File: src/rtl/axi4_lite_master_if.sv
// AXI4-Lite channel bundle shared by a master and a slave.
// The master modport drives addresses, data, valids and bready/rready.
interface axi4_lite_master_if #(
  parameter int ADDR_WIDTH = 32,
  parameter int DATA_WIDTH = 32
);
  logic [ADDR_WIDTH-1:0]   awaddr;
  logic                    awvalid;
  logic                    awready;
  logic [DATA_WIDTH-1:0]   wdata;
  logic [DATA_WIDTH/8-1:0] wstrb;
  logic                    wvalid;
  logic                    wready;
  logic [1:0]              bresp;
  logic                    bvalid;
  logic                    bready;
  logic [ADDR_WIDTH-1:0]   araddr;
  logic                    arvalid;
  logic                    arready;
  logic [DATA_WIDTH-1:0]   rdata;
  logic [1:0]              rresp;
  logic                    rvalid;
  logic                    rready;

  modport master (
    output awaddr, awvalid, wdata, wstrb, wvalid, bready, araddr, arvalid, rready,
    input  awready, wready, bresp, bvalid, arready, rdata, rresp, rvalid
  );

  modport slave (
    input  awaddr, awvalid, wdata, wstrb, wvalid, bready, araddr, arvalid, rready,
    output awready, wready, bresp, bvalid, arready, rdata, rresp, rvalid
  );
endinterface

File: src/rtl/axi4_lite_master.sv
// Single-outstanding AXI4-Lite master: turns one cmd_* request into an AXI
// read or write and returns the result on rsp_*. Define AXIL_MASTER_TIMEOUT_EN
// to compile in a watchdog that ends a stalled transfer with rsp_resp=2'b10.
module axi4_lite_master #(
  parameter int ADDR_WIDTH     = 32,
  parameter int DATA_WIDTH     = 32,
  parameter int TIMEOUT_CYCLES = 256
) (
  input  logic                    clk,
  input  logic                    rst,
  input  logic                    cmd_valid,
  output logic                    cmd_ready,
  input  logic                    cmd_write,
  input  logic [ADDR_WIDTH-1:0]   cmd_addr,
  input  logic [DATA_WIDTH-1:0]   cmd_wdata,
  input  logic [DATA_WIDTH/8-1:0] cmd_wstrb,
  output logic                    rsp_valid,
  input  logic                    rsp_ready,
  output logic                    rsp_write,
  output logic [DATA_WIDTH-1:0]   rsp_rdata,
  output logic [1:0]              rsp_resp,
  axi4_lite_master_if.master      axi
);

  typedef enum logic [2:0] {
    IDLE,
    WRITE,
    WRESP,
    RADDR,
    RDATA,
    RSP
  } state_t;

  state_t state, next_state;
  logic   aw_done, w_done;
  logic   aw_hs, w_hs, b_hs, ar_hs, r_hs;
  logic   timeout;

  // Held low through reset so no command can be captured while aborting.
  assign cmd_ready = (state == IDLE) && !rst;

  assign aw_hs = axi.awvalid && axi.awready;
  assign w_hs  = axi.wvalid  && axi.wready;
  assign b_hs  = axi.bvalid  && axi.bready;
  assign ar_hs = axi.arvalid && axi.arready;
  assign r_hs  = axi.rvalid  && axi.rready;

  // NOTE: registers are updated only with non-blocking (<=) assignments so every
  // flop samples the pre-edge value of its neighbours, independent of block order.
  always_ff @(posedge clk) begin
    if (rst) state <= IDLE;
    else     state <= next_state;
  end

  // NOTE: next_state gets its default before the case, so no path can leave it
  // unassigned and infer a latch.
  always_comb begin
    next_state = state;
    case (state)
      IDLE:  if (cmd_valid && cmd_ready) next_state = cmd_write ? WRITE : RADDR;
      WRITE: begin
        if (timeout)                                        next_state = RSP;
        else if ((aw_done || aw_hs) && (w_done || w_hs))    next_state = WRESP;
      end
      WRESP: if (timeout || b_hs) next_state = RSP;
      RADDR: begin
        if (timeout)    next_state = RSP;
        else if (ar_hs) next_state = RDATA;
      end
      RDATA: if (timeout || r_hs) next_state = RSP;
      RSP:   if (rsp_ready)       next_state = IDLE;
      default:                    next_state = IDLE;
    endcase
  end

`ifdef AXIL_MASTER_TIMEOUT_EN
  localparam int CNT_W = $clog2(TIMEOUT_CYCLES + 1);

  logic [CNT_W-1:0] wd_cnt;
  logic             in_axi;
  logic             any_hs;

  assign in_axi  = (state == WRITE) || (state == WRESP) || (state == RADDR) || (state == RDATA);
  assign any_hs  = aw_hs || w_hs || b_hs || ar_hs || r_hs;
  assign timeout = in_axi && !any_hs && (wd_cnt == CNT_W'(TIMEOUT_CYCLES - 1));

  // Counts idle cycles of the current bus phase; any progress restarts it.
  always_ff @(posedge clk) begin
    if (rst || !in_axi || any_hs || (next_state != state)) wd_cnt <= '0;
    else                                                   wd_cnt <= wd_cnt + CNT_W'(1);
  end
`else
  assign timeout = 1'b0;
`endif

  // Every AXI output is a flop: valids rise on capture and fall only on their own handshake.
  always_ff @(posedge clk) begin
    if (rst) begin
      axi.awvalid <= 1'b0;
      axi.awaddr  <= '0;
      axi.wvalid  <= 1'b0;
      axi.wdata   <= '0;
      axi.wstrb   <= '0;
      axi.bready  <= 1'b0;
      axi.arvalid <= 1'b0;
      axi.araddr  <= '0;
      axi.rready  <= 1'b0;
      aw_done     <= 1'b0;
      w_done      <= 1'b0;
      rsp_valid   <= 1'b0;
      rsp_write   <= 1'b0;
      rsp_rdata   <= '0;
      rsp_resp    <= 2'b00;
    end else if (timeout) begin
      axi.awvalid <= 1'b0;
      axi.awaddr  <= '0;
      axi.wvalid  <= 1'b0;
      axi.wdata   <= '0;
      axi.wstrb   <= '0;
      axi.bready  <= 1'b0;
      axi.arvalid <= 1'b0;
      axi.araddr  <= '0;
      axi.rready  <= 1'b0;
      rsp_valid   <= 1'b1;
      rsp_write   <= (state == WRITE) || (state == WRESP);
      rsp_rdata   <= '0;
      rsp_resp    <= 2'b10;
    end else begin
      case (state)
        IDLE: begin
          if (cmd_valid && cmd_ready) begin
            aw_done <= 1'b0;
            w_done  <= 1'b0;
            if (cmd_write) begin
              axi.awvalid <= 1'b1;
              axi.awaddr  <= cmd_addr;
              axi.wvalid  <= 1'b1;
              axi.wdata   <= cmd_wdata;
              axi.wstrb   <= cmd_wstrb;
            end else begin
              axi.arvalid <= 1'b1;
              axi.araddr  <= cmd_addr;
            end
          end
        end
        WRITE: begin
          if (aw_hs) begin
            axi.awvalid <= 1'b0;
            axi.awaddr  <= '0;
            aw_done     <= 1'b1;
          end
          if (w_hs) begin
            axi.wvalid <= 1'b0;
            axi.wdata  <= '0;
            axi.wstrb  <= '0;
            w_done     <= 1'b1;
          end
          if (next_state == WRESP) axi.bready <= 1'b1;
        end
        WRESP: begin
          if (b_hs) begin
            axi.bready <= 1'b0;
            rsp_valid  <= 1'b1;
            rsp_write  <= 1'b1;
            rsp_rdata  <= '0;
            rsp_resp   <= axi.bresp;
          end
        end
        RADDR: begin
          if (ar_hs) begin
            axi.arvalid <= 1'b0;
            axi.araddr  <= '0;
            axi.rready  <= 1'b1;
          end
        end
        RDATA: begin
          if (r_hs) begin
            axi.rready <= 1'b0;
            rsp_valid  <= 1'b1;
            rsp_write  <= 1'b0;
            rsp_rdata  <= axi.rdata;
            rsp_resp   <= axi.rresp;
          end
        end
        RSP: begin
          if (rsp_ready) rsp_valid <= 1'b0;
        end
        default: ;
      endcase
    end
  end

endmodule

File: src/flat_wrapper.sv
// flat-port wrapper written by rule: the top's interface ports become plain ports
module axi4_lite_master_flat 
#(
  parameter int ADDR_WIDTH     = 32,
  parameter int DATA_WIDTH     = 32,
  parameter int TIMEOUT_CYCLES = 256
)
  (clk, rst, cmd_valid, cmd_ready, cmd_write, cmd_addr, cmd_wdata, cmd_wstrb, rsp_valid, rsp_ready, rsp_write, rsp_rdata, rsp_resp, axi_awaddr, axi_awvalid, axi_wdata, axi_wstrb, axi_wvalid, axi_bready, axi_araddr, axi_arvalid, axi_rready, axi_awready, axi_wready, axi_bresp, axi_bvalid, axi_arready, axi_rdata, axi_rresp, axi_rvalid);
  axi4_lite_master_if #(.ADDR_WIDTH(ADDR_WIDTH), .DATA_WIDTH(DATA_WIDTH)) axi_i ();
  input  logic clk;
  input  logic rst;
  input  logic cmd_valid;
  output logic cmd_ready;
  input  logic cmd_write;
  input  logic [ADDR_WIDTH-1:0] cmd_addr;
  input  logic [DATA_WIDTH-1:0] cmd_wdata;
  input  logic [DATA_WIDTH/8-1:0] cmd_wstrb;
  output logic rsp_valid;
  input  logic rsp_ready;
  output logic rsp_write;
  output logic [DATA_WIDTH-1:0] rsp_rdata;
  output logic [1:0] rsp_resp;
  output wire logic [$bits(axi_i.awaddr)-1:0] axi_awaddr;
  output wire logic [$bits(axi_i.awvalid)-1:0] axi_awvalid;
  output wire logic [$bits(axi_i.wdata)-1:0] axi_wdata;
  output wire logic [$bits(axi_i.wstrb)-1:0] axi_wstrb;
  output wire logic [$bits(axi_i.wvalid)-1:0] axi_wvalid;
  output wire logic [$bits(axi_i.bready)-1:0] axi_bready;
  output wire logic [$bits(axi_i.araddr)-1:0] axi_araddr;
  output wire logic [$bits(axi_i.arvalid)-1:0] axi_arvalid;
  output wire logic [$bits(axi_i.rready)-1:0] axi_rready;
  input wire logic [$bits(axi_i.awready)-1:0] axi_awready;
  input wire logic [$bits(axi_i.wready)-1:0] axi_wready;
  input wire logic [$bits(axi_i.bresp)-1:0] axi_bresp;
  input wire logic [$bits(axi_i.bvalid)-1:0] axi_bvalid;
  input wire logic [$bits(axi_i.arready)-1:0] axi_arready;
  input wire logic [$bits(axi_i.rdata)-1:0] axi_rdata;
  input wire logic [$bits(axi_i.rresp)-1:0] axi_rresp;
  input wire logic [$bits(axi_i.rvalid)-1:0] axi_rvalid;
  assign axi_awaddr = axi_i.awaddr;
  assign axi_awvalid = axi_i.awvalid;
  assign axi_wdata = axi_i.wdata;
  assign axi_wstrb = axi_i.wstrb;
  assign axi_wvalid = axi_i.wvalid;
  assign axi_bready = axi_i.bready;
  assign axi_araddr = axi_i.araddr;
  assign axi_arvalid = axi_i.arvalid;
  assign axi_rready = axi_i.rready;
  assign axi_i.awready = axi_awready;
  assign axi_i.wready = axi_wready;
  assign axi_i.bresp = axi_bresp;
  assign axi_i.bvalid = axi_bvalid;
  assign axi_i.arready = axi_arready;
  assign axi_i.rdata = axi_rdata;
  assign axi_i.rresp = axi_rresp;
  assign axi_i.rvalid = axi_rvalid;
  axi4_lite_master #(.ADDR_WIDTH(ADDR_WIDTH), .DATA_WIDTH(DATA_WIDTH), .TIMEOUT_CYCLES(TIMEOUT_CYCLES)) u_core (.clk(clk), .rst(rst), .cmd_valid(cmd_valid), .cmd_ready(cmd_ready), .cmd_write(cmd_write), .cmd_addr(cmd_addr), .cmd_wdata(cmd_wdata), .cmd_wstrb(cmd_wstrb), .rsp_valid(rsp_valid), .rsp_ready(rsp_ready), .rsp_write(rsp_write), .rsp_rdata(rsp_rdata), .rsp_resp(rsp_resp), .axi(axi_i));
endmodule
File: config.mk
export PLATFORM = asap7
export DESIGN_NAME = axi4_lite_master_flat
export DESIGN_NICKNAME = d
export VERILOG_FILES = /design/src/rtl/axi4_lite_master_if.sv /design/src/rtl/axi4_lite_master.sv /design/src/flat_wrapper.sv
export SDC_FILE = /design/constraint.sdc
export NUM_CORES = 1
export LEC_CHECK = 0
export BUFFER_PORTS_ARGS = -buffer_cell BUFx3_ASAP7_75t_R
export CAP_MARGIN = 10
export CORE_MARGIN = 0.5
export CORE_UTILIZATION = 46
export CORNER = TC
export CTS_CLUSTER_SIZE = 10
export DETAILED_ROUTE_END_ITERATION = 10
export GPL_TIMING_DRIVEN = 0
export PLACE_DENSITY = 0.88
export SLEW_MARGIN = 5
export SYNTH_ARGS = -nofsm -noshare
export SYNTH_HDL_FRONTEND = slang
export SYNTH_SLANG_ARGS = --single-unit
File: constraint.sdc
# times in ps, capacitances in fF
create_clock -name clk -period 233 [get_ports clk]
set_input_delay 34.95 -clock clk [delete_from_list [all_inputs] [get_ports clk]]
set_output_delay 34.95 -clock clk [all_outputs]
set_load 5 [all_outputs]
==> reports/results.txt, run 1 <==
failing checks - setup timing
maximum vdd drop - 0.00574 V
hpwl dp - 1510 um
max-slew violations - 0
Max FO, Critical Path - 10
Slew headroom - 0.784
row count - 51
Clock Power Share - 0.412
worst skew pair latency - 85 ps
Synth area leaders - DFFHQNx1 (48%), INVx1 (7.3%), NAND2x1 (7.0%)
ratio of final minimum period to clock period - 1.15
CTS tree - done
Max Freq - 3720 MHz
register area - 42.6 sq um
die width - 14.8 um
worst path arrival time - 346 ps
grt total ovfl - 0
clk sinks - 146
clk buf depth - 2
worst slew pin tran - 69.0 ps
Fillers - 643
GP Congestion - 0.565
mapped cell area - 88.0 sq um
PwrDens - 13600 nW/um^2
via count - 8625
Synth area leader - DFFHQNx1
largest net degree at the start of global routing - 17
H-tree levels - 4
final hold violation count - 0
Netlist cell types - 29
Via density - 6.63
register area share after synthesis - 0.484
Hold WC Path Type - primary input to flip-flop
Flop pwr share - 0.395
antenna viol nets, final - 0
Synth warnings - 1
RSZ-0062 raised after global routing - yes
routed wire length per instance - 2.15 um
chip height - 14.8 um
count of final setup violators - 140
Switch Pwr - 555 uW
Routed WL - 2800 um
Pleak - 166 nW
die footprint - 220 sq um
post-layout total power - 2.00 mW
# diodes - 0
CTS buffer count - 17
crit path time final - 269 ps
Final Skew - 6.43 ps
Starting Density - 0.464
crit path setup slack, layout - -35.7 ps
Place WS - -37.6 ps
1st-pass router iterations - 4
root buffer cell - BUFx4
Required @ worst endpoint - 310 ps
vias in the first global route - 8041
number of remaining DRC errors - 0
sw frac - 0.277
Core ar. - 190 sq um
first-pass GRT wire length - 4030 um
Inst Count DP - 1029
DRT iter0 DRCs - 186
Gate Count Post-Synth - 673
Net Count, Synth - 787
Placed Area - 114 sq um
combinational power share - 0.193
P_int - 1.45 mW
status - finished, violations left
Setup crit end kind - flip-flop
Final #Nets - 1299
kind of critical path - flip-flop to flip-flop
Design Area, Final - 148 sq um
syn avg cell area - 0.131 sq um
share of the synthesized area in the top cell type - 0.484
number of top-level pins - 256
Max Cap Viol - 0
fin cells - 1300
synthesized flop and latch total - 146
IO buf count - 254
Critical Path Source Type - flip-flop
final core occ - 0.779
fraction of layout cells with a size suffix above 1 - 0.598
clock-pin slew on the worst setup and hold paths - 18 ps
Multi-input gate area - 38.2 sq um
GRT Total Usage - 0.141
synth-to-layout area growth - 67.8%
==> stage by stage <==
stage	hold slack, ps	setup TNS, ps
finish	2.24	-2898
global route	-1.55	-3537
CTS	0.424	-2061
detailed placement	51.7	-2848
global placement	51.2	-2761
floorplan	42.0	-435
==> cell type report <==
cell class	count	area share
multi-input cells	331	0.259
well taps	102	0.0201
flip-flops and latches	146	0.288
plain buffers	44	0.0412
clock buffers	20	0.0317
inverters	150	0.0451
clock inverters	12	0.0196
repair buffers	495	0.295
==> placed cells by master, fill, tap and decap left out, types with 7 or more instances in the layout <==
master      n
BUFx12f    21
NAND2x2    37
INVx1     143
BUFx10     16
AO32x1     25
BUFx6f     32
OR3x1      35
OAI21x1    33
AOI21x1    39
AO22x2     35
NAND2x1    33
DFFHQNx1  146
AND2x2     35
AO21x1      8
INVx2       7
BUFx2     211
AO32x2      8
BUFx3     274
==> metal layers <==
layer	GRT usage	up-vias	routed length (um)
M7	0	-	0
M3	0.295	757	1460
M1	-	3203	-
M2	0.292	4514	889
M4	0.0598	151	343
M5	0.0383	0	106
M6	0	0	0
==> cells by family after synthesis <==
logic type             Yosys count  share of synthesized area
buffers and inverters          197                      0.119
AOI/OAI and AO/OA              164                      0.228
and+or+nand+nor                166                      0.169
DFF                            146                      0.484
==> synth_stat cells, drive strengths merged <==
library cell and n:
OA21 5, OAI21 33, OR2 1, AO31 2
OA211 4, OR5 1, AND3 7, AOI211 1
AOI21 38, AO32 33, AND2 37, AO22 36
NOR2 5, AND4 4, OR4 4, OR3 35
DFFHQN 146, AOI221 1, BUF 47, INV 150
AND5 2, OA31 2, AO21 9, NAND2 70
==> state kept, by name (all words and copies together) (netlist names), 2 cells and up <==
name               count
u_core.axi.araddr     32
u_core.state           3
u_core.axi.awaddr     32
u_core.rsp_resp        2
u_core.axi.wdata      32
u_core.axi.wstrb       4
u_core.rsp_rdata      32
==> power groups by stage <==
stage | clock network, mW | logic, mW | registers, mW
after global placement | 0 | 0.247 | 0.818
after CTS | 0.823 | 0.348 | 0.792
after floorplan | 0 | 0.150 | 0.817
after detailed placement | 0 | 0.248 | 0.818
after global routing | 0.850 | 0.396 | 0.792
final | 0.825 | 0.387 | 0.792
==> worst max-delay path: stages, from the launching register on <==
cell and delay (ps):
DFFHQNx1 64, BUFx6f 26, OR5x1 52, AO32x2 55, BUFx6f 29, AO32x1 33
==> timing repair <==
action                                  4_1_cts  5_1_grt
endpoints found under the hold margin       136       19
pin swaps                                    31       31
endpoints found under the setup margin      140      146
hold buffers                                173       19
gates cloned                                 16        4
setup buffers                                21        9
gates resized for setup                     150       47
==> worst paths after layout <==
kind | start | slack, ps | cells past startpoint | endpoint
setup / recovery | u_core.state[1] | -36 | 5 | u_core.axi.araddr[27]
hold / removal | axi_rdata[24] | 2 | 5 | u_core.rsp_rdata[24]
setup reg to reg | u_core.state[1] | -36 | 5 | u_core.axi.araddr[27]
hold reg to reg | u_core.axi.awaddr[8] | 52 | 1 | u_core.axi.awaddr[8]
No activity file was read; power rests on OpenSTA's default activity.
==> inputs of run 2 (changes only) <==
--- a/config.mk
+++ b/config.mk
@@ -5,16 +5,16 @@
 export SDC_FILE = /design/constraint.sdc
 export NUM_CORES = 1
 export LEC_CHECK = 0
-export BUFFER_PORTS_ARGS = -buffer_cell BUFx3_ASAP7_75t_R
 export CAP_MARGIN = 10
 export CORE_MARGIN = 0.5
-export CORE_UTILIZATION = 46
+export CORE_UTILIZATION = 51
 export CORNER = TC
 export CTS_CLUSTER_SIZE = 10
 export DETAILED_ROUTE_END_ITERATION = 10
+export DONT_BUFFER_PORTS = 1
 export GPL_TIMING_DRIVEN = 0
-export PLACE_DENSITY = 0.88
-export SLEW_MARGIN = 5
+export PLACE_DENSITY = 0.81
+export SLEW_MARGIN = 20
 export SYNTH_ARGS = -nofsm -noshare
 export SYNTH_HDL_FRONTEND = slang
 export SYNTH_SLANG_ARGS = --single-unit
==> run 2 against run 1 <==
Compared with the run above: the flow still finishes with violations (setup timing); via count decreased by 8.2%; global-route usage down 0.74 points; combinational power shrank 18%; clock skew decreased by 1.3 ps; critical path type unchanged.
==> reports/results.txt, run 2 (synthesis gave the netlist of run 1 again) <==
antenna viol nets, final - 0 (unchanged)
worst path arrival time - 340 ps (was 346 ps)
Routed WL - 2610 um (was 2800 um)
routing usage on M4 - 0.0587 (was 0.0598)
M2 global-route usage - 0.274 (was 0.292)
fraction of layout cells with a size suffix above 1 - 0.528 (was 0.598)
final hold violation count - 0 (unchanged)
CTS tree - done (unchanged)
Max FO, Critical Path - 5 (was 10)
vias in the first global route - 6872 (was 8041)
worst skew pair latency - 84 ps (was 85 ps)
routed wire length per instance - 2.31 um (was 2.15 um)
max-slew violations - 0 (unchanged)
Max Freq - 3780 MHz (was 3720 MHz)
most frequent cells in the layout - BUFx2 (301), DFFHQNx1 (146), INVx1 (144) (was BUFx3 (274), BUFx2 (211), DFFHQNx1 (146))
fin cells - 1130 (was 1300)
CTS buffer count - 17 (unchanged)
Switch Pwr - 488 uW (was 555 uW)
number of top-level pins - 256 (unchanged)
status - finished, violations left (unchanged)
first-pass GRT wire length - 3360 um (was 4030 um)
P_int - 1.47 mW (was 1.45 mW)
sw frac - 0.249 (was 0.277)
clk sinks - 146 (unchanged)
most common cell after layout, fill and taps aside - BUFx2 (was BUFx3)
R2R setup slack - -31 ps (was -36 ps)
Design Area, Final - 130 sq um (was 148 sq um)
GP Congestion - 0.577 (was 0.565)
crit path time final - 264 ps (was 269 ps)
Hold WC Path Type - primary input to flip-flop (unchanged)
clock-pin slew on the worst setup and hold paths - 15 ps (was 18 ps)
setup tns final - -2432 ps (was -2898 ps)
Setup crit end kind - flip-flop (unchanged)
1st-pass router iterations - 4 (unchanged)
chip height - 14.1 um (was 14.8 um)
Placed Area - 91.2 sq um (was 114 sq um)
maximum vdd drop - 0.00721 V (was 0.00574 V)
Max Cap Viol - 0 (unchanged)
count of final setup violators - 135 (was 140)
kind of critical path - flip-flop to flip-flop (unchanged)
Final #Nets - 1135 (was 1299)
# diodes - 0 (unchanged)
failing checks - setup timing (unchanged)
crit path setup slack, layout - -31.3 ps (was -35.7 ps)
M3 Resource Use GR - 0.278 (was 0.295)
Via density - 7.01 (was 6.63)
gr busiest metal - M3 (unchanged)
Place WS - -36.6 ps (was -37.6 ps)
GRT Total Usage - 0.133 (was 0.141)
worst slew pin tran - 69.6 ps (was 69.0 ps)
row count - 48 (was 51)
Core ar. - 169 sq um (was 190 sq um)
hpwl dp - 1370 um (was 1510 um)
Inst Count DP - 769 (was 1029)
Required @ worst endpoint - 309 ps (was 310 ps)
via count - 7921 (was 8625)
die width - 14.1 um (was 14.8 um)
Clock Power Share - 0.432 (was 0.412)
Flop pwr share - 0.406 (was 0.395)
Starting Density - 0.519 (was 0.464)
grt total ovfl - 0 (unchanged)
root buffer cell - BUFx4 (unchanged)
H-tree levels - 4 (unchanged)
largest net degree at the start of global routing - 17 (unchanged)
Critical Path Source Type - flip-flop (unchanged)
ratio of final minimum period to clock period - 1.13 (was 1.15)
clk buf depth - 2 (unchanged)
final core occ - 0.767 (was 0.779)
Slew headroom - 0.782 (was 0.784)
Pleak - 136 nW (was 166 nW)
IO buf count - 0 (was 254)
synth-to-layout area growth - 47.6% (was 67.8%)
Final Skew - 5.10 ps (was 6.43 ps)
die footprint - 200 sq um (was 220 sq um)
RSZ-0062 raised after global routing - yes (unchanged)
combinational power share - 0.162 (was 0.193)
number of remaining DRC errors - 0 (unchanged)
DRT iter0 DRCs - 145 (was 186)
PwrDens - 15100 nW/um^2 (was 13600 nW/um^2)
==> run 2: worst paths after layout <==
kind                          from                    end  depth (start not counted)
min                   axi_bresp[1]     u_core.rsp_resp[1]                          3
max reg2reg        u_core.state[2]   u_core.axi.araddr[7]                          5
min reg2reg  u_core.axi.awaddr[20]  u_core.axi.awaddr[20]                          1
max                u_core.state[2]   u_core.axi.araddr[7]                          5
==> run 2: per-layer routing <==
layer | share of wire | routed length, um | up-vias
M7 | 0 | 0 | -
M6 | 0.00038 | 1 | 0
M5 | 0.048 | 126 | 4
M4 | 0.14 | 359 | 159
M3 | 0.52 | 1360 | 721
M2 | 0.29 | 768 | 4160
M1 | - | - | 2877
==> run 2: stage by stage <==
step / total power [mW] / hold WS [ps]
final: 1.96 / 3.16
after floorplan: 0.967 / 42.0
after detailed placement: 0.985 / 42.3
after global routing: 1.99 / 0.388
after CTS: 1.90 / -29.0
after global placement: 0.983 / 42.1
==> run 2: what timing repair did <==
| action | CTS | global route |
|---|---|---|
| pin swaps | 35 | 14 |
| cloned | 18 | 4 |
| endpoints found under the hold margin | 143 | 58 |
| endpoints found under the setup margin | 139 | 143 |
| hold buffers | 170 | 114 |
| resized for setup | 146 | 56 |
| setup buffers | 23 | 3 |
==> run 2: critical path: stages (launching register included) <==
cell      delay (ps)
DFFHQNx1          68
INVx2             13
OR5x1             54
AO32x2            58
BUFx6f            27
AO32x2            35
==> run 2: cell type report <==
class / count / area [sq um]
inverter: 150 / 6.68
timing repair buffer: 330 / 27.2
multi-input combinational: 331 / 37.7
clock inverter: 6 / 0.539
sequential: 146 / 42.6
buffer: 45 / 6.50
tap: 96 / 2.80
clock buffer: 26 / 5.83
fill: 602 / 39.5
==> run 2: power groups by stage <==
stage	Combinational (mW)	Sequential, mW	Clock [mW]
detailed placement	0.167	0.818	0
floorplan	0.150	0.817	0
global placement	0.165	0.818	0
finish	0.317	0.795	0.847
CTS	0.259	0.795	0.845
global route	0.325	0.795	0.871
